This design was run with a modified .lib file in place of the original IHP SG13G2 PDK's. Gate delays, capacitances and power were changed (see the excerpt below), so these are not the results of the original IHP SG13G2. The PDK's .lef, .gds and wire RC files are unchanged.

File: src/rtl/varredura_matriz_leds_pkg.sv
// varredura_matriz_leds_pkg: shared sizes, column-index type and column-drive helpers
package varredura_matriz_leds_pkg;
    localparam int NUM_COL = 5;
    localparam int NUM_LIN = 7;

    typedef logic [2:0] col_idx_t;

    // Column drive with every column switched off, for either polarity.
    function automatic logic [NUM_COL-1:0] colunas_off(input bit ativa_baixo);
        return ativa_baixo ? '1 : '0;
    endfunction

    // One-hot drive of a single column, for either polarity.
    function automatic logic [NUM_COL-1:0] coluna_ativa(input col_idx_t c, input bit ativa_baixo);
        logic [NUM_COL-1:0] oh;
        oh = NUM_COL'(1) << c;
        return ativa_baixo ? ~oh : oh;
    endfunction
endpackage

File: src/rtl/varredura_matriz_leds_divisor_de_varredura.sv
// divisor_de_varredura: column-slot prescaler
//   clock, reset_n : clock, asynchronous active-low reset
//   clr            : synchronous clear, holds the prescaler at 0
//   tick           : last cycle of the current column slot
//   em_blank       : slot is still inside its anti-ghosting blank window
module divisor_de_varredura #(
    parameter int DIV_SCAN = 50000,
    parameter int BLANK    = 64
) (
    input  logic clock,
    input  logic reset_n,
    input  logic clr,
    output logic tick,
    output logic em_blank
);
    localparam int PW = $clog2(DIV_SCAN);

    logic [PW-1:0] presc;

    assign tick     = presc == PW'(DIV_SCAN - 1);
    assign em_blank = presc < PW'(BLANK);

    always_ff @(posedge clock or negedge reset_n)
        if (!reset_n)
            presc <= '0;
        else
            presc <= (clr || tick) ? '0 : presc + 1'b1;
endmodule

File: src/rtl/varredura_matriz_leds.sv
// varredura_matriz_leds: multiplexed 5x7 LED scan of a per-frame snapshot of the hit map with blinking cursor
//   clock, reset_n           : clock, asynchronous active-low reset
//   enable                   : 1 runs the scan, 0 blanks the display and restarts it
//   matriz0..matriz4         : hit map, one 7-bit row word per column
//   coordColuna, coordLinha  : live cursor coordinate
//   colunas, linhas          : registered column select and row data
//   frame_pulso              : one-cycle pulse when a snapshot is loaded
module varredura_matriz_leds
    import varredura_matriz_leds_pkg::*;
#(
    parameter int DIV_SCAN        = 50000,
    parameter int BLANK           = 64,
    parameter int BLINK_FRAMES    = 100,
    parameter bit COL_ATIVA_BAIXO = 1'b1
) (
    input  logic               clock,
    input  logic               reset_n,
    input  logic               enable,
    input  logic [NUM_LIN-1:0] matriz0,
    input  logic [NUM_LIN-1:0] matriz1,
    input  logic [NUM_LIN-1:0] matriz2,
    input  logic [NUM_LIN-1:0] matriz3,
    input  logic [NUM_LIN-1:0] matriz4,
    input  logic [2:0]         coordColuna,
    input  logic [2:0]         coordLinha,
    output logic [NUM_COL-1:0] colunas,
    output logic [NUM_LIN-1:0] linhas,
    output logic               frame_pulso
);
    localparam int BW = $clog2(BLINK_FRAMES + 1);

    logic               tick, em_blank, fim_quadro, cursor, fim_blink;
    logic               fase, carregar;
    col_idx_t           col_idx;
    logic [BW-1:0]      blink;
    logic [NUM_LIN-1:0] matriz [NUM_COL];
    logic [NUM_LIN-1:0] snap   [NUM_COL];
    logic [NUM_COL-1:0] colunas_d;
    logic [NUM_LIN-1:0] linhas_d;

    assign matriz = '{matriz0, matriz1, matriz2, matriz3, matriz4};

    divisor_de_varredura #(.DIV_SCAN(DIV_SCAN), .BLANK(BLANK)) u_divisor (
        .clock    (clock),
        .reset_n  (reset_n),
        .clr      (!enable),
        .tick     (tick),
        .em_blank (em_blank)
    );

    // Cursor coordinates are live; out-of-range values simply never match.
    always_comb begin
        fim_quadro = tick && col_idx == col_idx_t'(NUM_COL - 1);
        fim_blink  = blink == BW'(BLINK_FRAMES - 1);
        cursor     = !fase && coordColuna <= 3'(NUM_COL - 1) && coordLinha <= 3'(NUM_LIN - 1)
                     && coordColuna == col_idx;
        colunas_d  = em_blank ? colunas_off(COL_ATIVA_BAIXO) : coluna_ativa(col_idx, COL_ATIVA_BAIXO);
        linhas_d   = em_blank ? '0 : snap[col_idx] ^ (cursor ? NUM_LIN'(1) << coordLinha : '0);
    end

    // The snapshot loads on the first cycle of a frame, inside the blank window,
    // so a column is never driven from a half-updated map.
    always_ff @(posedge clock or negedge reset_n)
        if (!reset_n) begin
            col_idx     <= '0;
            blink       <= '0;
            fase        <= 1'b0;
            carregar    <= 1'b1;
            frame_pulso <= 1'b0;
            snap        <= '{default: '0};
            colunas     <= colunas_off(COL_ATIVA_BAIXO);
            linhas      <= '0;
        end else if (!enable) begin
            col_idx     <= '0;
            blink       <= '0;
            fase        <= 1'b0;
            carregar    <= 1'b1;
            frame_pulso <= 1'b0;
            colunas     <= colunas_off(COL_ATIVA_BAIXO);
            linhas      <= '0;
        end else begin
            frame_pulso <= carregar;
            if (carregar) begin
                snap     <= matriz;
                carregar <= 1'b0;
            end
            if (tick)
                col_idx <= col_idx == col_idx_t'(NUM_COL - 1) ? '0 : col_idx + 1'b1;
            if (fim_quadro) begin
                carregar <= 1'b1;
                blink    <= fim_blink ? '0 : blink + 1'b1;
                if (fim_blink)
                    fase <= ~fase;
            end
            colunas <= colunas_d;
            linhas  <= linhas_d;
        end
endmodule

File: config.mk
export PLATFORM = ihp-sg13g2
export DESIGN_NAME = varredura_matriz_leds
export DESIGN_NICKNAME = d
export VERILOG_FILES = /design/src/rtl/varredura_matriz_leds_pkg.sv /design/src/rtl/varredura_matriz_leds_divisor_de_varredura.sv /design/src/rtl/varredura_matriz_leds.sv
export SDC_FILE = /design/constraint.sdc
export NUM_CORES = 1
export LEC_CHECK = 0
export BUFFER_PORTS_ARGS = -buffer_cell sg13g2_buf_4
export CELL_PAD_IN_SITES_DETAIL_PLACEMENT = 1
export CELL_PAD_IN_SITES_GLOBAL_PLACEMENT = 1
export CORE_MARGIN = 20
export CORE_UTILIZATION = 51
export DETAILED_ROUTE_END_ITERATION = 12
export LIB_FILES = /design/modified/sg13g2_stdcell_typ_1p20V_25C.lib
export PLACE_DENSITY = 0.91
export SETUP_SLACK_MARGIN = 0.3
export SLEW_MARGIN = 0
export SYNTH_ARGS = -nofsm -noshare
export SYNTH_HDL_FRONTEND = slang
export SYNTH_SLANG_ARGS = --single-unit
File: constraint.sdc
create_clock -name clock -period 3 [get_ports clock]
set_input_delay 0.45 -clock clock [delete_from_list [all_inputs] [get_ports clock]]
set_output_delay 0.45 -clock clock [all_outputs]
set_load 0.02 [all_outputs]
File: ihp-sg13g2_excerpts/config.mk
# From ihp-sg13g2/config.mk (excerpt)
# A value set with ?= is a default, which the design's own settings replace.
export DONT_USE_CELLS += \
sg13g2_lgcp_1 \
sg13g2_sighold \
sg13g2_slgcp_1 \
sg13g2_dfrbp_2
export IO_PLACER_V ?= Metal2
export IO_PLACER_H ?= Metal3
export CORE_MARGIN ?= 17.5
export PLACE_DENSITY ?= 0.65
export MIN_ROUTING_LAYER    ?= Metal2
export MAX_ROUTING_LAYER    ?= Metal5
File: ihp-sg13g2_excerpts/tech.lef
# From ihp-sg13g2/lef/sg13g2_tech.lef (excerpt)
LAYER Metal2
  TYPE ROUTING ;
  DIRECTION VERTICAL ;
  PITCH 0.48 ;
  WIDTH 0.20 ;
END Metal2
LAYER Metal3
  TYPE ROUTING ;
  DIRECTION HORIZONTAL ;
  PITCH 0.42 ;
  WIDTH 0.20 ;
END Metal3
LAYER Metal4
  TYPE ROUTING ;
  DIRECTION VERTICAL ;
  PITCH 0.48 ;
  WIDTH 0.20 ;
END Metal4
LAYER Metal5
  TYPE ROUTING ;
  DIRECTION HORIZONTAL ;
  PITCH 0.42 ;
  WIDTH 0.20 ;
END Metal5
# From ihp-sg13g2/lef/sg13g2_stdcell.lef (excerpt)
SITE CoreSite
  CLASS CORE ;
  SIZE 0.48 BY 3.78 ;
END CoreSite
File: ihp-sg13g2_excerpts/setRC.tcl
# From ihp-sg13g2/setRC.tcl (excerpt)
# Resistance in kohm and capacitance in pF, per um of wire. Final timing uses extracted values instead.
set_layer_rc -layer Metal2 -resistance 2.53519E-03 -capacitance 1.69121E-04
set_layer_rc -layer Metal3 -resistance 1.54329E-03 -capacitance 1.82832E-04
set_layer_rc -layer Metal4 -resistance 6.31424E-04 -capacitance 1.66454E-04
set_layer_rc -layer Metal5 -resistance 6.84051E-04 -capacitance 8.57431E-05
set_wire_rc -signal -resistance 2.07259E-03 -capacitance 1.73072E-04
set_wire_rc -clock -resistance 2.48603E-03 -capacitance 1.44812E-04
File: ihp-sg13g2_excerpts/modified/cells.lib
/* Modified .lib (not the original IHP SG13G2 values) */
/* Excerpt of the modified library that the flow read. Cells: for some kinds of gate, the type with
   the most instances after synthesis of run 1. It also covers part of the worst setup path after
   layout of run 1. Delay tables are given for some arcs of that path, cut to the rows and columns
   near its slews and loads. The other tables are samples, cut to their first index points.
   Everything else is left out. */
/* /design/modified/sg13g2_stdcell_typ_1p20V_25C.lib (modified) */
library (sg13g2_stdcell_typ_1p20V_25C) {
  delay_model : table_lookup;
  capacitive_load_unit (1,pf);
  leakage_power_unit : "1pW";
  time_unit : "1ns";
  voltage_unit : "1V";
  input_threshold_pct_fall : 50;
  input_threshold_pct_rise : 50;
  nom_voltage : 1.2;
  output_threshold_pct_fall : 50;
  output_threshold_pct_rise : 50;
  slew_lower_threshold_pct_fall : 20;
  slew_lower_threshold_pct_rise : 20;
  slew_upper_threshold_pct_fall : 80;
  slew_upper_threshold_pct_rise : 80;
  power_lut_template (POWER_7x7ds1) {
    variable_1 : input_transition_time;
    variable_2 : total_output_net_capacitance;
  }
  lu_table_template (TIMING_DELAY_7x7ds1) {
    variable_1 : input_net_transition;
    variable_2 : total_output_net_capacitance;
  }
  power_lut_template (passive_POWER_7x1ds1) {
    variable_1 : input_transition_time;
  }
  cell (sg13g2_a21oi_1) {
    area : 9.072;
    pin (Y) {
      direction : "output";
      function : "!((A1*A2)+B1)";
      max_capacitance : 0.3;
      timing () {
        related_pin : "A2";
        timing_sense : negative_unate;
        timing_type : combinational;
        cell_rise (TIMING_DELAY_7x7ds1) {
          index_1 ("0.0186, 0.0966");
          index_2 ("0.001, 0.0234");
          values ( \
            "0.0318684, 0.108142", \
            "0.0482122, 0.127389" \
          );
        }
      }
    }
    pin (A1) {
      direction : "input";
      capacitance : 0.0030742;
    }
    pin (A2) {
      direction : "input";
      capacitance : 0.00311048;
    }
    pin (B1) {
      direction : "input";
      capacitance : 0.00293586;
    }
  }
  cell (sg13g2_a22oi_1) {
    area : 10.8486;
    cell_leakage_power : 286.062;
    pin (Y) {
      direction : "output";
      function : "!((A1*A2)+(B1*B2))";
      max_capacitance : 0.3;
    }
    pin (A1) {
      direction : "input";
      capacitance : 0.00316568;
    }
    pin (A2) {
      direction : "input";
      capacitance : 0.0031576;
    }
    pin (B1) {
      direction : "input";
      capacitance : 0.00309863;
    }
    pin (B2) {
      direction : "input";
      capacitance : 0.0030757;
    }
  }
  cell (sg13g2_and2_1) {
    area : 9.072;
    cell_leakage_power : 242.194;
    pin (X) {
      direction : "output";
      function : "(A*B)";
      max_capacitance : 0.3;
      timing () {
        related_pin : "A";
        timing_sense : positive_unate;
        timing_type : combinational;
        cell_rise (TIMING_DELAY_7x7ds1) {
          index_1 ("0.0186, 0.0966");
          index_2 ("0.001, 0.0234");
          values ( \
            "0.0470712, 0.0959082", \
            "0.0699259, 0.119454" \
          );
        }
      }
    }
    pin (A) {
      direction : "input";
      capacitance : 0.00244086;
    }
    pin (B) {
      direction : "input";
      capacitance : 0.00243468;
    }
  }
  cell (sg13g2_buf_1) {
    area : 7.2576;
    cell_leakage_power : 147.825;
    pin (X) {
      direction : "output";
      function : "A";
      max_capacitance : 0.3;
      timing () {
        related_pin : "A";
        timing_sense : positive_unate;
        timing_type : combinational;
        cell_fall (TIMING_DELAY_7x7ds1) {
          index_1 ("0.174, 0.3294");
          index_2 ("0.0234, 0.039");
          values ( \
            "0.150387, 0.18264", \
            "0.179022, 0.211188" \
          );
        }
      }
    }
    pin (A) {
      direction : "input";
      capacitance : 0.00262553;
    }
  }
  cell (sg13g2_dfrbpq_1) {
    area : 48.9888;
    cell_leakage_power : 1112.92;
    pin (Q) {
      direction : "output";
      function : "IQ";
      max_capacitance : 0.3;
      timing () {
        related_pin : "CLK";
        timing_sense : non_unate;
        timing_type : rising_edge;
        cell_rise (TIMING_DELAY_7x7ds1) {
          index_1 ("0.0186, 0.0966");
          index_2 ("0.0234, 0.039, 0.0648");
          values ( \
            "0.214909, 0.256926, 0.32664", \
            "0.251911, 0.29404, 0.363407" \
          );
        }
      }
    }
    pin (CLK) {
      direction : "input";
      capacitance : 0.00252041;
      internal_power () {
        rise_power (passive_POWER_7x1ds1) {
          index_1 ("0.0186, 0.0966, 0.174");
          values ( \
            "0.00817463, 0.00788877, 0.00790831" \
          );
        }
      }
    }
    pin (D) {
      direction : "input";
      capacitance : 0.00129185;
    }
    pin (RESET_B) {
      direction : "input";
      capacitance : 0.00462886;
    }
    ff (IQ,IQN) {
      clear : "RESET_B'";
      clocked_on : "CLK";
      next_state : "D";
    }
  }
  cell (sg13g2_inv_1) {
    area : 5.4432;
    cell_leakage_power : 111.516;
    pin (Y) {
      direction : "output";
      function : "!(A)";
      max_capacitance : 0.3;
      timing () {
        related_pin : "A";
        timing_sense : negative_unate;
        timing_type : combinational;
        cell_rise (TIMING_DELAY_7x7ds1) {
          index_1 ("0.0186, 0.0966");
          index_2 ("0.001, 0.0234, 0.039");
          values ( \
            "0.0115162, 0.0475423, 0.0717567", \
            "0.0223067, 0.0713322, 0.0965115" \
          );
        }
      }
    }
    pin (A) {
      direction : "input";
      capacitance : 0.00387106;
    }
  }
  cell (sg13g2_mux2_1) {
    area : 18.144;
    cell_leakage_power : 509.922;
    pin (X) {
      direction : "output";
      function : "(!S*A0)+(S*A1)";
      max_capacitance : 0.3;
      timing () {
        related_pin : "A0";
        timing_sense : positive_unate;
        timing_type : combinational;
        cell_rise (TIMING_DELAY_7x7ds1) {
          index_1 ("0.0186, 0.0966, 0.174");
          index_2 ("0.001, 0.0234");
          values ( \
            "0.0762072, 0.144328", \
            "0.110464, 0.178905", \
            "0.133775, 0.203078" \
          );
        }
      }
      internal_power () {
        related_pin : "S";
        rise_power (POWER_7x7ds1) {
          index_1 ("0.0186, 0.0966, 0.174");
          index_2 ("0.001, 0.0234");
          values ( \
            "0.00780602, 0.00813334", \
            "0.00772747, 0.00803819", \
            "0.00770064, 0.00795047" \
          );
        }
      }
    }
    pin (A0) {
      direction : "input";
      capacitance : 0.00314202;
    }
    pin (A1) {
      direction : "input";
      capacitance : 0.00325961;
    }
    pin (S) {
      direction : "input";
      capacitance : 0.00570685;
    }
  }
  cell (sg13g2_nand2_1) {
    area : 7.2576;
    cell_leakage_power : 108.869;
    pin (Y) {
      direction : "output";
      function : "!(A*B)";
      max_capacitance : 0.3;
    }
    pin (A) {
      direction : "input";
      capacitance : 0.00343426;
    }
    pin (B) {
      direction : "input";
      capacitance : 0.00354396;
    }
  }
  cell (sg13g2_nand3_1) {
    area : 9.072;
    pin (Y) {
      direction : "output";
      function : "!(A*B*C)";
      max_capacitance : 0.3;
      timing () {
        related_pin : "C";
        timing_sense : negative_unate;
        timing_type : combinational;
        cell_fall (TIMING_DELAY_7x7ds1) {
          index_1 ("0.3294, 0.6408");
          index_2 ("0.0234, 0.039");
          values ( \
            "0.224526, 0.300611", \
            "0.281481, 0.366646" \
          );
        }
      }
    }
    pin (A) {
      direction : "input";
      capacitance : 0.00342693;
    }
    pin (B) {
      direction : "input";
      capacitance : 0.00358129;
    }
    pin (C) {
      direction : "input";
      capacitance : 0.00354521;
    }
  }
  cell (sg13g2_nor2_1) {
    area : 7.2576;
    cell_leakage_power : 124.385;
    pin (Y) {
      direction : "output";
      function : "!(A+B)";
      max_capacitance : 0.3;
      internal_power () {
        related_pin : "B";
        rise_power (POWER_7x7ds1) {
          index_1 ("0.0186, 0.0966, 0.174");
          index_2 ("0.001, 0.0234, 0.039");
          values ( \
            "0.00148145, 0.00175854, 0.0017602", \
            "0.00142613, 0.00159055, 0.00161411", \
            "0.00152832, 0.00157588, 0.00158851" \
          );
        }
      }
    }
    pin (A) {
      direction : "input";
      capacitance : 0.00386166;
    }
    pin (B) {
      direction : "input";
      capacitance : 0.00370721;
    }
  }
  cell (sg13g2_nor4_2) {
    area : 21.7728;
    pin (Y) {
      direction : "output";
      function : "!(A+B+C+D)";
      max_capacitance : 0.6;
      timing () {
        related_pin : "D";
        timing_sense : negative_unate;
        timing_type : combinational;
        cell_rise (TIMING_DELAY_7x7ds1) {
          index_1 ("0.174, 0.3294");
          index_2 ("0.001, 0.0468");
          values ( \
            "0.109631, 0.412478", \
            "0.135879, 0.47291" \
          );
        }
      }
    }
    pin (A) {
      direction : "input";
      capacitance : 0.00731378;
    }
    pin (B) {
      direction : "input";
      capacitance : 0.00726079;
    }
    pin (C) {
      direction : "input";
      capacitance : 0.00720352;
    }
    pin (D) {
      direction : "input";
      capacitance : 0.00702814;
    }
  }
  cell (sg13g2_o21ai_1) {
    area : 9.072;
    cell_leakage_power : 198.825;
    pin (Y) {
      direction : "output";
      function : "!((A1+A2)*B1)";
      max_capacitance : 0.3;
      timing () {
        related_pin : "A1";
        timing_sense : negative_unate;
        timing_type : combinational;
        cell_rise (TIMING_DELAY_7x7ds1) {
          index_1 ("0.0186, 0.0966, 0.174");
          index_2 ("0.001, 0.0234");
          values ( \
            "0.062831, 0.210209", \
            "0.0896274, 0.24067", \
            "0.107051, 0.266739" \
          );
        }
      }
    }
    pin (A1) {
      direction : "input";
      capacitance : 0.00414701;
    }
    pin (A2) {
      direction : "input";
      capacitance : 0.00410894;
    }
    pin (B1) {
      direction : "input";
      capacitance : 0.00394784;
    }
  }
  cell (sg13g2_or2_1) {
    area : 9.072;
    cell_leakage_power : 248.173;
    pin (X) {
      direction : "output";
      function : "(A+B)";
      max_capacitance : 0.3;
    }
    pin (A) {
      direction : "input";
      capacitance : 0.00286375;
    }
    pin (B) {
      direction : "input";
      capacitance : 0.00266466;
    }
  }
  cell (sg13g2_or4_1) {
    area : 14.5152;
    pin (X) {
      direction : "output";
      function : "(A+B+C+D)";
      max_capacitance : 0.3;
      timing () {
        related_pin : "B";
        timing_sense : positive_unate;
        timing_type : combinational;
        cell_fall (TIMING_DELAY_7x7ds1) {
          index_1 ("0.0186, 0.0966");
          index_2 ("0.001, 0.0234, 0.039");
          values ( \
            "0.155939, 0.230702, 0.266166", \
            "0.178752, 0.253649, 0.289269" \
          );
        }
      }
    }
    pin (A) {
      direction : "input";
      capacitance : 0.00300191;
    }
    pin (B) {
      direction : "input";
      capacitance : 0.00289669;
    }
    pin (C) {
      direction : "input";
      capacitance : 0.00285869;
    }
    pin (D) {
      direction : "input";
      capacitance : 0.00276346;
    }
  }
  cell (sg13g2_xor2_1) {
    area : 14.5152;
    cell_leakage_power : 343.76;
    pin (X) {
      direction : "output";
      function : "(A^B)";
      max_capacitance : 0.3;
      timing () {
        related_pin : "A";
        timing_sense : non_unate;
        timing_type : combinational;
        cell_rise (TIMING_DELAY_7x7ds1) {
          index_1 ("0.0186, 0.0966, 0.174");
          index_2 ("0.001, 0.0234, 0.039");
          values ( \
            "0.0317121, 0.10296, 0.151758", \
            "0.0471634, 0.120834, 0.169791", \
            "0.056619, 0.13588, 0.185246" \
          );
        }
      }
    }
    pin (A) {
      direction : "input";
      capacitance : 0.00517074;
    }
    pin (B) {
      direction : "input";
      capacitance : 0.00462205;
    }
  }
}
Results with the modified .lib:
**Yosys cells after proc, flatten, opt, wreduce, memory -nomap -nowiden**

Cells that the tools add are included.

- Add/sub/neg operators: 3
- Reduce and logical (&&, ||, !) cells: 9
- Multiplexer cells: 21
- $lt $le $gt $ge: 4
- Bitwise operators: 4
- Eq/ne operators: 7
- Shifts and indexed selects: 2

Operator list:

| cell | number |
|---|---|
| $mux 7 | 8 |
| $bmux 7 s3 | 1 |
| $add 16x1->16 const B | 1 |
| $eq 16x16->1 const B | 1 |
| $lt 16x7->1 const B | 1 |
| $mux 16 | 1 |
| $mux 5 | 2 |
| $mux 3 | 3 |
| $add 7x1->7 const B | 1 |
| $eq 7x7->1 const B | 1 |
| $shl 1x3->7 const A | 1 |
| $xor 7x7->7 | 1 |
| $le 3x3->1 const B | 2 |
| $mux 1 | 6 |
| $ne 2x1->1 const B | 3 |
| $not 5->5 | 1 |
| $shl 1x3->5 const A | 1 |
| $ge 4x4->1 const B | 1 |
| $logic_and 1x1->1 | 4 |
| $not 3->4 | 1 |
| $reduce_and 2->1 | 2 |
| $add 3x1->3 const B | 1 |
| $eq 3x3->1 | 1 |
| $eq 3x3->1 const B | 1 |
| other kinds (3) | 4 |

- Register bits after elaboration: 76
- Word-level logic and storage cells: 63

**Depth between registers and ports, before layout**

Gate-level depths: netlist of run 1.

- Depth after elaboration: 8
- Gate-level depth with buffers: 7

**Cells and area by module**

Synthesis of run 1 repeated with hierarchy kept, for this count alone.

- Cells, all modules: 343
- Area, all modules: 6802.1 µm²

Modules (own cells, without submodules):

| module | cells an instance | area an instance (µm²) | instances | seq. area each (µm²) |
|---|---|---|---|---|
| varredura_matriz_leds | 254 | 5265.3 | 1 | 2939.3 |
| divisor_de_varredura | 89 | 1536.8 | 1 | 783.8 |

**Worst setup path after synthesis of run 1**

Ideal clock, no wire load.

- Path kind: input to register
- From: input port enable
- To: register snap[10] in the netlist's numbering
- Buffers on the path: 3
- Arrival time: 1282 ps
- Data required time: 2882 ps
- Path slack: 1601 ps
- Library setup time: 118 ps
- Stages: 6
- Path through: buf_1 -> inv_1 -> nor2_1 -> buf_1 -> buf_1 -> mux2_1

- Cells in the longest elaborated chain, start to end: 1

RTL lines:

| item | RTL line | source |
|---|---|---|
| from (decl) | varredura_matriz_leds.sv:18 | `input logic enable,` |
| $reduce_and 2->1 (no line) | -- |  |
| to (signal assigned) | varredura_matriz_leds.sv:84 | `snap <= matriz;` |
| to (decl) | varredura_matriz_leds.sv:37 | `logic [NUM_LIN-1:0] snap [NUM_COL];` |

Every way passes these cells.
A chain may end at the register's enable or synchronous reset.

**Worst setup path after layout of run 1**

- From: register u_divisor.presc[0]
- To: register blink[2]

- Cells in the longest elaborated chain, start to end: 3

RTL lines:

| item | RTL line | source |
|---|---|---|
| from (decl) | varredura_matriz_leds_divisor_de_varredura.sv:18 | `logic [PW-1:0] presc;` |
| from (signal assigned) | varredura_matriz_leds_divisor_de_varredura.sv:27 | `presc <= (clr \|\| tick) ? '0 : presc + 1'b1;` |
| $eq 16x16->1 | varredura_matriz_leds_divisor_de_varredura.sv:20 | `assign tick = presc == PW'(DIV_SCAN - 1);` |
| $logic_and 1x1->1 | varredura_matriz_leds.sv:53 | `fim_quadro = tick && col_idx == col_idx_t'(NUM_COL - 1);` |
| $ne 2x1->1 (no line) | -- |  |
| to (signal assigned) | varredura_matriz_leds.sv:91 | `blink <= fim_blink ? '0 : blink + 1'b1;` |
| to (decl) | varredura_matriz_leds.sv:35 | `logic [BW-1:0] blink;` |

Every way passes these cells.

**The excerpt's cells in the synthesized netlist of run 1**

Instances and area:

| cell type | number | area of all instances (µm²) |
|---|---|---|
| dfrbpq_1 | 76 | 3723.1 |
| mux2_1 | 57 | 1034.2 |
| nor2_1 | 26 | 188.7 |
| nand2_1 | 16 | 116.1 |
| inv_1 | 16 | 87.1 |
| xor2_1 | 13 | 188.7 |
| buf_1 | 13 | 94.3 |
| o21ai_1 | 11 | 99.8 |
| and2_1 | 9 | 81.6 |
| nand3_1 | 9 | 81.6 |
| a22oi_1 | 7 | 75.9 |
| a21oi_1 | 5 | 45.4 |
| or2_1 | 4 | 36.3 |
| nor4_2 | 1 | 21.8 |
| or4_1 | 1 | 14.5 |
| other types (14) | 77 | 867.3 |
| all cells | 341 | 6756.6 |

**Cell delays on the worst setup path of the routed design of run 1**

With extracted wires. A load is pins plus wire; the timer also models wire resistance, so a delay can differ from the table's value at that load.

- Path kind: register to register
- Clock arrival at the launching flip-flop: 0.3208 ns

Arcs:

| cell type | pins | transitions | wire delay to the input (ns) | input transition (ns) | fanout | output load (pF) | cell delay (ns) | arrival at the output (ns) |
|---|---|---|---|---|---|---|---|---|
| dfrbpq_1 | CLK->Q | rise->rise | 0.0000 | 0.0292 | 5 | 0.0239 | 0.2212 | 0.5419 |
| nand4_1 | C->Y | rise->fall | 0.0001 | 0.0998 | 4 | 0.0280 | 0.2462 | 0.7883 |
| nor4_2 | D->Y | fall->rise | 0.0007 | 0.2492 | 8 | 0.0398 | 0.3923 | 1.1813 |
| nand3_1 | C->Y | rise->fall | 0.0006 | 0.4140 | 5 | 0.0235 | 0.2406 | 1.4225 |
| buf_1 | A->X | fall->fall | 0.0002 | 0.2024 | 6 | 0.0307 | 0.1704 | 1.5930 |
| or4_1 | B->X | fall->fall | 0.0003 | 0.0940 | 1 | 0.0050 | 0.1912 | 1.7845 |
| a21oi_1 | A2->Y | fall->rise | 0.0000 | 0.0405 | 1 | 0.0028 | 0.0426 | 1.8272 |

- Arrival time: 1.8272 ns
- Data required time: 3.2072 ns
- Path slack: 1.3800 ns

Results with the modified .lib:
==> results of run 1 <==
==> worst max-delay path: cells and delay by family, from the launching register on <==
kind | cells | cell delay (ps)
AO/OA/AOI/OAI | 1 | 40
buffers and inverters | 1 | 170
flip-flops | 1 | 220
AND/OR/NAND/NOR | 4 | 1070
==> logic make-up after synthesis <==
family          share of synthesized area (%)
xor+xnor                                 5.37
flops                                    55.1
buf+inv                                  3.17
mux                                      15.3
simple gates                             17.1
compound gates                           3.92
==> power by group through the flow <==
stage               Combinational [mW]  Sequential (mW)  Clock, mW
finish                           0.153             1.10      0.570
global route                     0.170             1.11      0.619
CTS                              0.154             1.10      0.579
detailed placement               0.153             1.11          0
global placement                 0.146             1.11          0
floorplan                       0.0916             1.10          0
==> synthesized netlist by cell type (3+ instances only) <==
library cell | number | share of area (%)
sg13g2_a21oi_1 | 5 | 0.67
sg13g2_a221oi_1 | 3 | 0.64
sg13g2_a22oi_1 | 7 | 1.1
sg13g2_and2_1 | 9 | 1.2
sg13g2_buf_1 | 13 | 1.4
sg13g2_dfrbpq_1 | 76 | 55
sg13g2_inv_1 | 16 | 1.3
sg13g2_mux2_1 | 57 | 15
sg13g2_nand2_1 | 16 | 1.7
sg13g2_nand2b_1 | 3 | 0.40
sg13g2_nand3_1 | 9 | 1.2
sg13g2_nand3b_1 | 3 | 0.56
sg13g2_nand4_1 | 10 | 1.6
sg13g2_nor2_1 | 26 | 2.8
sg13g2_nor2b_1 | 12 | 1.6
sg13g2_nor3_1 | 13 | 1.7
sg13g2_nor4_1 | 11 | 1.8
sg13g2_o21ai_1 | 11 | 1.5
sg13g2_or2_1 | 4 | 0.54
sg13g2_xnor2_1 | 12 | 2.6
sg13g2_xor2_1 | 13 | 2.8
==> flip-flops by register name, indices dropped and copies added (netlist names) <==
register / cells
fase: 1
carregar: 1
colunas: 5
u_divisor.presc: 16
linhas: 7
snap: 35
frame_pulso: 1
col_idx: 3
blink: 7
==> layout make-up <==
cell class                      count  area [µm²]
Inverter                           16        87.1
Clock buffer                       21         421
Sequential cell                    76        3720
Fill cell                         741        4490
Timing Repair Buffer               86        1030
Multi-Input combinational cell    233        2820
==> final timing paths <==
check	from	end	slack (ps)
max reg2reg	u_divisor.presc[0]	blink[2]	1380
min	enable	col_idx[0]	300
max in group asynchronous	reset_n	snap[30]	2000
min reg2reg	u_divisor.presc[15]	u_divisor.presc[15]	300
max	u_divisor.presc[0]	blink[2]	1380
min in group asynchronous	reset_n	carregar	330
==> layer usage <==
layer	vias up	part of all wire (%)	global-route usage, %
Metal5	-	0	0
Metal4	0	0.67	0.0385
Metal3	20	44	11.5
Metal2	1258	55	19.3
Metal1	1432	-	-
==> metrics by stage <==
stage | utilization, % | setup slack [ps]
2_1_floorplan | - | 1600
5_1_grt | 64.3 | 1250
3_3_place_gp | 60.9 | 1330
3_5_place_dp | 60.9 | 1260
4_1_cts | 64.3 | 1380
6_report | 64.3 | 1380
==> cell usage in the layout (no fill, tap or decap), types with 9 or more instances in the layout <==
| cell | instances |
|---|---|
| sg13g2_xnor2_1 | 12 |
| sg13g2_buf_8 | 16 |
| sg13g2_dfrbpq_1 | 76 |
| sg13g2_mux2_1 | 57 |
| sg13g2_nor2_1 | 26 |
| sg13g2_buf_4 | 57 |
| sg13g2_xor2_1 | 13 |
| sg13g2_o21ai_1 | 11 |
| sg13g2_and2_1 | 9 |
| sg13g2_nand2_1 | 16 |
| sg13g2_buf_1 | 34 |
| sg13g2_nand3_1 | 9 |
| sg13g2_inv_1 | 16 |
| sg13g2_nor2b_1 | 12 |
| sg13g2_nor3_1 | 13 |
| sg13g2_nor4_1 | 11 |
| sg13g2_nand4_1 | 10 |
==> implementation parameters, run 1 <==
Parameter                              Value

Pwr
  Leakage power figure ... 538 nW
  Ratio of total power to cell area ... 226 mW/mm²
  Int Pwr ... 1.46 mW
  Switching Fraction ... 19.7%
  NetSw ... 0.359 mW
  Maximum VDD drop ... 0.00356 V
  Share of power burned in the clock network ... 31.2%
  Comb pwr share ... 8.4%
  Final total power ... 1.82 mW
  Portion of total power attributed to sequential cells ... 60.3%

Clock tree
  CTS tree ... built
  # Post-CTS Setup Buffers ... 0
  Clk buf depth ... 2
  Number of sinks driven by the clock tree ... 76
  CTS resizes ... 0
  Clock input transition at the sequential cells of the worst setup and hold paths ... 30 ps
  Insertion delay to the later sink of the worst-skew pair ... 320 ps
  Post-CTS Hold Fix Bufs ... 0
  H-tree levels ... 4
  Number of buffers added by the clock tree synthesis step ... 17
  Clock Tree Root ... sg13g2_buf_4

Yosys
  Count of distinct cell types in the synthesized netlist ... 29
  Primary FF master, synth ... sg13g2_dfrbpq_1
  Gate count after technology mapping ... 341
  #FFs+latches synth ... 76
  Post-synthesis net count ... 385
  Post-synthesis cell area ... 0.00676 mm²
  Seq/Total Area, Yosys ... 55.1%
  Yosys Warn Count ... 1
  Mean area per synthesized cell ... 19.8 µm²

Drt
  Post-route ant nets ... 0
  Wire length per cell after detailed routing ... 28.8 µm
  Wire length on Metal2 ... 6850 µm
  Routed wire length ... 12500 µm
  Vias after detailed routing ... 2710
  DR iter-0 viols ... 134
  Via-to-Cell Ratio ... 6.27
  Post-route DRC violation count ... 0
  Metal4 wire length ... 84 µm
  Metal3 wire len ... 5530 µm
  Drt pass-1 iters ... 4

Floorplanning
  FP Rows ... 29
  Placeable Area ... 0.0126 mm²
  Horizontal die dimension ... 155 µm
  Starting utilization of the core area ... 53.7%
  Die height ... 155 µm
  IO Pins ... 57
  # Taps ... 0
  Area of the die ... 0.0241 mm²

STA
  Final count of hold timing violations ... 0
  Worst-case headroom to the max-slew limit ... 81.6%
  Setup repair after global routing missed its margin ... false
  Clock period minus final worst setup slack ... 1620 ps
  Final-layout worst hold slack ... 298 ps
  Max-slew violation count ... 0
  Worst clock skew on the final layout ... 5.83 ps
  Crit share post-route ... 54.0%
  Least-Margin Pin Slew ... 461 ps
  Setup Viol. Count Final ... 0
  Number of max-fanout violations in the final report ... 1
  Setup TNS after final layout ... 0 ps
  Highest achievable clock rate ... 617 MHz

Setup path
  Crit path kind ... flop to flop
  Required time worst endpoint ... 3210 ps
  Worst reg-to-reg path cell count ... 6
  Arrival time reported for the critical path endpoint ... 1830 ps
  Master of the slowest instance on the critical path ... sg13g2_nor4_2
  Cell-by-cell listing of the critical path ... nand4_1 -> nor4_2 -> nand3_1 -> buf_1 -> or4_1 -> a21oi_1
  Slowest Stage Delay on Critical Path ... 390 ps
  Kind of start point of the critical path ... flop
  Category of the worst setup path capture point ... flop
  Largest fanout of any net on the critical path ... 8

Placement
  Number of placed instances with taps included ... 411
  Port buffer count ... 56
  Area after detailed placement ... 0.00766 mm²
  HPWL reported at the end of detailed placement ... 9660 µm
  GP Congestion ... 0.520

Finish
  NumNets Final ... 474
  Total inserted antenna cells ... 0
  Fraction of layout cells with a size suffix above 1 ... 17.6%
  Layout area overhead ... 19.6%
  Cell Count, Final, Fillers Out ... 432
  Final design area excluding fillers ... 0.00808 mm²

Run
  Max-cap check violation count ... 0

Run status
  Outcome ... complete, but fails checks
  Violations in the final reports ... max-fanout violations

GRT
  Grt ovf ... 0
  Initial antenna violation count ... 0
  Via count of the first global-routing pass ... 3064
  Pin count of the biggest net entering global routing ... 17
  First-pass GRT wire length ... 20100 µm
  Overall global routing resource usage ... 7.46%

Worst hold path
  Cells on Worst Hold Path ... 3
  Path type of the worst min-delay path ... primary input to flop
(Power assumes the default switching activity.)
==> run 2, diff against run 1 <==
--- a/config.mk
+++ b/config.mk
@@ -9,10 +9,10 @@
 export CELL_PAD_IN_SITES_DETAIL_PLACEMENT = 1
 export CELL_PAD_IN_SITES_GLOBAL_PLACEMENT = 1
 export CORE_MARGIN = 20
-export CORE_UTILIZATION = 51
+export CORE_UTILIZATION = 47
 export DETAILED_ROUTE_END_ITERATION = 12
 export LIB_FILES = /design/modified/sg13g2_stdcell_typ_1p20V_25C.lib
-export PLACE_DENSITY = 0.91
+export PLACE_DENSITY = 0.85
 export SETUP_SLACK_MARGIN = 0.3
 export SLEW_MARGIN = 0
 export SYNTH_ARGS = -nofsm -noshare
==> constraint.sdc (replaced) <==
create_clock -name clock -period 1.5 [get_ports clock]
set_input_delay 0.225 -clock clock [delete_from_list [all_inputs] [get_ports clock]]
set_output_delay 0.225 -clock clock [all_outputs]
set_load 0.02 [all_outputs]
Results with the modified .lib:
==> run 2 against run 1 <==
The flow still finishes with violations (max-fanout violations). Maximum frequency up 42%. Die area up 6.3%. Wire length up 7.4%. Non-clock buffer count up 22. Core utilization down 4.9 points. Critical path depth unchanged. Clock-buffer cell count unchanged. Critical path type unchanged. Highest routed layer unchanged.
==> implementation parameters, run 2 (synthesis results as in run 1) <==
Parameter                              Value

Placement
  HPWL reported at the end of detailed placement ... 10200 µm
  Port buffer count ... 56
  GP Congestion ... 0.516

Drt
  Vias after detailed routing ... 2828
  Drt pass-1 iters ... 5
  Routed wire length ... 13400 µm
  Wire length per cell after detailed routing ... 29.5 µm
  Via-to-Cell Ratio ... 6.23
  Post-route ant nets ... 0
  Post-route DRC violation count ... 0
  DR iter-0 viols ... 182

STA
  Highest achievable clock rate ... 877 MHz
  Setup repair after global routing missed its margin ... true
  Worst-case headroom to the max-slew limit ... 86.7%
  Final count of hold timing violations ... 0
  Max-slew violation count ... 0
  Least-Margin Pin Slew ... 334 ps
  Worst clock skew on the final layout ... 2.06 ps
  Crit share post-route ... 76.0%
  Setup Viol. Count Final ... 0
  Number of max-fanout violations in the final report ... 1
  Clock period minus final worst setup slack ... 1140 ps
  Setup TNS after final layout ... 0 ps

Clock tree
  Insertion delay to the later sink of the worst-skew pair ... 320 ps
  Post-CTS Hold Fix Bufs ... 0
  CTS tree ... built
  Clock Tree Root ... sg13g2_buf_4
  Number of buffers added by the clock tree synthesis step ... 17
  Clock input transition at the sequential cells of the worst setup and hold paths ... 30 ps
  Number of sinks driven by the clock tree ... 76
  Clk buf depth ... 2
  H-tree levels ... 4

Finish
  NumNets Final ... 496
  Most common cell after layout, fill and taps aside ... sg13g2_dfrbpq_1
  Top Registers ... snap (35), u_divisor.presc (16)
  Fraction of layout cells with a size suffix above 1 ... 20.7%
  Flip-flop count of the largest register after layout ... 35
  Total inserted antenna cells ... 0
  Commonest cells after routing, fill and taps aside ... 73 x sg13g2_dfrbpq_1, 62 x sg13g2_buf_4, 57 x sg13g2_mux2_1
  Layout area overhead ... 23.0%
  Largest register by flop count ... snap

Setup path
  Terminus of the critical flop-to-flop path ... col_idx[2]
  Kind of start point of the critical path ... flop
  Worst reg-to-reg path cell count ... 6
  Largest fanout of any net on the critical path ... 7
  Setup slack on the worst flop-to-flop path ... 360 ps
  Worst reg2reg path startpoint ... u_divisor.presc[1]
  Required time worst endpoint ... 1690 ps
  Category of the worst setup path capture point ... flop
  Crit path kind ... flop to flop
  Arrival time reported for the critical path endpoint ... 1330 ps

Pwr
  Ratio of total power to cell area ... 439 mW/mm²
  Maximum VDD drop ... 0.0109 V
  Final total power ... 3.65 mW
  Leakage power figure ... 678 nW

GRT
  First-pass GRT wire length ... 21100 µm
  Grt ovf ... 0
  Via count of the first global-routing pass ... 3084
  Pin count of the biggest net entering global routing ... 17
  Overall global routing resource usage ... 7.39%
  Initial antenna violation count ... 0

Run
  Max-cap check violation count ... 0

Worst hold path
  Path type of the worst min-delay path ... primary input to flop
  End point of the most critical hold path ... blink[6]
  Startpoint of the worst hold path ... enable
  Cells on Worst Hold Path ... 3

Run status
  Outcome ... complete, but fails checks
  Violations in the final reports ... max-fanout violations

Floorplanning
  IO Pins ... 57
  # Taps ... 0
  Die height ... 160 µm
  Starting utilization of the core area ... 48.2%
  Area of the die ... 0.0256 mm²
  FP Rows ... 31
  Horizontal die dimension ... 160 µm
  Placeable Area ... 0.0140 mm²
-- run 2: cell types whose count changed in the layout (fill, tap and decap cells not counted), moves of 3 or more --
| cell | delta |
|---|---|
| sg13g2_dfrbpq_1 | -3 |
| sg13g2_buf_2 | +8 |
| sg13g2_buf_1 | +9 |
| sg13g2_dfrbpq_2 | +3 |
| sg13g2_buf_4 | +5 |
-- run 2: layer usage --
metal	up-vias	GRT usage (%)	wire, µm
Metal2	1296	19.8	7450
Metal1	1480	-	-
Metal3	52	10.6	5580
Metal5	-	0	0
Metal4	0	0.230	356
-- run 2: worst max path at each step --
| stage | startpoint | to |
|---|---|---|
| detailed placement | col_idx[0] | linhas[4] |
| global placement | col_idx[2] | linhas[3] |
| CTS | u_divisor.presc[0] | col_idx[2] |
| finish | u_divisor.presc[1] | col_idx[2] |
| floorplan | u_divisor.presc[1] | blink[5] |
| global route | u_divisor.presc[1] | col_idx[2] |
-- run 2: where the power goes --
part / total (mW) / internal, mW / switching (mW)
combinational: 0.310 / 0.171 / 0.139
sequential: 2.20 / 2.14 / 0.0567
clock: 1.14 / 0.617 / 0.524
-- run 2: critical path, stage by stage, from the launching register on --
cell and delay [ps]:
sg13g2_dfrbpq_2 200, sg13g2_nand4_1 140, sg13g2_nor4_2 150, sg13g2_buf_2 150
sg13g2_nand3_1 100, sg13g2_mux2_1 150, sg13g2_o21ai_1 120
-- run 2: final cells by class --
| type | count | area, µm² |
|---|---|---|
| clock buffer | 21 | 421 |
| fill | 867 | 5690 |
| inverter | 16 | 87.1 |
| multi-input combinational | 233 | 2830 |
| sequential | 76 | 3730 |
| timing repair buffer | 108 | 1240 |
-- run 2: per-stage QoR --
step                      instances  cell area [µm²]  setup WS [ps]  util [%]  hold slack [ps]
after global routing            454             8310            279      59.3             53.9
after CTS                       449             8260            275      59.0             69.0
after detailed placement        424             7770            193      55.5              269
final                           454             8310            360      59.3             78.6
after floorplan                 341             6760            289         -              253
after global placement          424             7770            270      55.5              262
-- run 2: repair_timing --
| action | CTS | global route |
|---|---|---|
| gates cloned | 0 | 0 |
| endpoints found under the hold margin | 0 | 0 |
| endpoints found under the setup margin | 20 | 20 |
| gates resized for setup | 8 | 5 |
| setup buffers | 4 | 5 |
| pin swaps | 1 | 4 |
==> run 3, diff against run 2 <==
==> constraint.sdc (replaced) <==
create_clock -name clock -period 1.1 [get_ports clock]
set_input_delay 0.165 -clock clock [delete_from_list [all_inputs] [get_ports clock]]
set_output_delay 0.165 -clock clock [all_outputs]
set_load 0.02 [all_outputs]
Results with the modified .lib:
==> run 3 against run 2 <==
The flow finishes with violations (max-fanout violations, negative setup slack). Hold slack got worse by 60 ps. Power up 45%. Critical endpoint is now linhas[6]. Maximum frequency up 1.9%.
==> implementation parameters, run 3 (synthesis results as in run 1) <==
Parameter                              Value

Clock tree
  Insertion delay to the later sink of the worst-skew pair ... 330 ps
  Number of sinks driven by the clock tree ... 76
  Number of buffers added by the clock tree synthesis step ... 17
  Clock Tree Root ... sg13g2_buf_4
  Clk buf depth ... 2
  Clock input transition at the sequential cells of the worst setup and hold paths ... 40 ps
  CTS tree ... built
  H-tree levels ... 4

Drt
  Routed wire length ... 18000 µm
  Wire length per cell after detailed routing ... 35.5 µm
  Vias after detailed routing ... 3370
  DR iter-0 viols ... 251
  Drt pass-1 iters ... 4
  Post-route DRC violation count ... 0
  Post-route ant nets ... 0
  Via-to-Cell Ratio ... 6.65

Finish
  Total of fill cells in the finished design ... 826
  NumNets Final ... 539
  Most common cell after layout, fill and taps aside ... sg13g2_dfrbpq_1
  Commonest cells after routing, fill and taps aside ... 65 x sg13g2_dfrbpq_1, 62 x sg13g2_buf_1, 56 x sg13g2_mux2_1
  Flip-flop count of the largest register after layout ... 35
  Layout area overhead ... 37.9%
  FF+latch area ... 0.00374 mm²
  Fraction of layout cells with a size suffix above 1 ... 33.9%
  Cell Count, Final, Fillers Out ... 507
  Multi-input combinational cell area ... 0.00305 mm²
  Final design area excluding fillers ... 0.00932 mm²
  Total inserted antenna cells ... 0
  Top Registers ... snap (35), u_divisor.presc (16)
  Largest register by flop count ... snap

Pwr
  Ratio of total power to cell area ... 567 mW/mm²
  Switching Fraction ... 22.1%
  Maximum VDD drop ... 0.00778 V
  Comb pwr share ... 10.0%
  Portion of total power attributed to sequential cells ... 56.9%
  NetSw ... 1.17 mW
  Int Pwr ... 4.11 mW
  Final total power ... 5.28 mW
  Share of power burned in the clock network ... 33.1%
  Leakage power figure ... 563 nW

STA
  Number of max-fanout violations in the final report ... 1
  Clock period minus final worst setup slack ... 1120 ps
  Least-Margin Pin Slew ... 288 ps
  Worst clock skew on the final layout ... 8.92 ps
  Setup Viol. Count Final ... 3
  Highest achievable clock rate ... 894 MHz
  Worst-case headroom to the max-slew limit ... 88.5%
  Crit share post-route ... 102%
  Post-route setup slack ... -19.1 ps
  Setup TNS after final layout ... -23.3 ps
  Max-slew violation count ... 0
  Final count of hold timing violations ... 0
  Setup repair after global routing missed its margin ... true

GRT
  Pin count of the biggest net entering global routing ... 17
  Initial antenna violation count ... 0
  First-pass GRT wire length ... 22900 µm
  Overall global routing resource usage ... 8.01%
  Via count of the first global-routing pass ... 3209
  Grt ovf ... 0

Floorplanning
  Horizontal die dimension ... 160 µm
  IO Pins ... 57
  Starting utilization of the core area ... 48.2%
  FP Rows ... 31
  Die height ... 160 µm
  Area of the die ... 0.0256 mm²
  Placeable Area ... 0.0140 mm²
  # Taps ... 0

Setup path
  Kind of start point of the critical path ... flop
  Largest fanout of any net on the critical path ... 4
  Required time worst endpoint ... 1310 ps
  Crit path kind ... flop to flop
  Category of the worst setup path capture point ... flop
  Arrival time reported for the critical path endpoint ... 1330 ps

Placement
  Number of placed instances with taps included ... 432
  HPWL reported at the end of detailed placement ... 10100 µm
  GP Congestion ... 0.515
  Area after detailed placement ... 0.00797 mm²
  Port buffer count ... 56
  Worst slack, placed ... -4.69 ps

Run
  Max-cap check violation count ... 0

Run status
  Violations in the final reports ... max-fanout violations, negative setup slack
  Outcome ... complete, but fails checks

Worst hold path
  Path type of the worst min-delay path ... primary input to flop
## run 3: worst paths after layout
path                       startpoint        end  slack (ps)  depth (start not counted)
max                        col_idx[2]  linhas[6]         -20                          7
min                        matriz3[1]    snap[8]          20                          2
max reg2reg                col_idx[2]  linhas[6]         -20                          7
min reg2reg                  snap[30]   snap[30]         310                          1
max in group asynchronous     reset_n    snap[3]         640                          3
min in group asynchronous     reset_n   snap[15]         170                          2
## run 3: timing repair
action	CTS	global route
hold buffers	0	6
resized for setup	42	47
pin swaps	32	18
setup buffers	21	17
endpoints found under the setup margin	66	63
endpoints found under the hold margin	0	5
## run 3: critical path, stage by stage (launching register included)
cell             delay, ps
sg13g2_dfrbpq_2        240
sg13g2_buf_2           100
sg13g2_buf_8            70
sg13g2_mux2_1          160
sg13g2_mux2_1          120
sg13g2_a22oi_1         100
sg13g2_xor2_1           90
sg13g2_nor2b_1         110
## run 3: power groups by stage
stage / Clock (mW) / Combinational, mW / Sequential [mW]
floorplan: 0 / 0.272 / 3.00
global placement: 0 / 0.417 / 3.01
detailed placement: 0 / 0.437 / 3.02
CTS: 1.71 / 0.462 / 3.00
global route: 1.87 / 0.564 / 3.02
finish: 1.75 / 0.527 / 3.01
## run 3: metal layers
metal,part of all wire [%],wire length [µm],vias to the layer above,GRT usage (%)
Metal1,-,-,1572,-
Metal3,38,6860,150,11.3
Metal4,6.6,1190,0,0
Metal2,55,9940,1648,22.1
Metal5,0,0,-,0
## run 3: per-stage QoR
| step | hold WS (ps) | util (%) |
|---|---|---|
| 5_1_grt | -11.0 | 66.5 |
| 3_5_place_dp | 282 | 56.9 |
| 4_1_cts | 15.1 | 63.1 |
| 3_3_place_gp | 277 | 56.9 |
| 2_1_floorplan | 253 | - |
| 6_report | 18.7 | 66.5 |
## run 3: cell type report
| class | instances | area share, % |
|---|---|---|
| Sequential cell | 76 | 40.2 |
| Timing Repair Buffer | 151 | 20.8 |
| Multi-Input combinational cell | 233 | 32.7 |
| Clock buffer | 31 | 5.30 |
| Inverter | 16 | 0.935 |
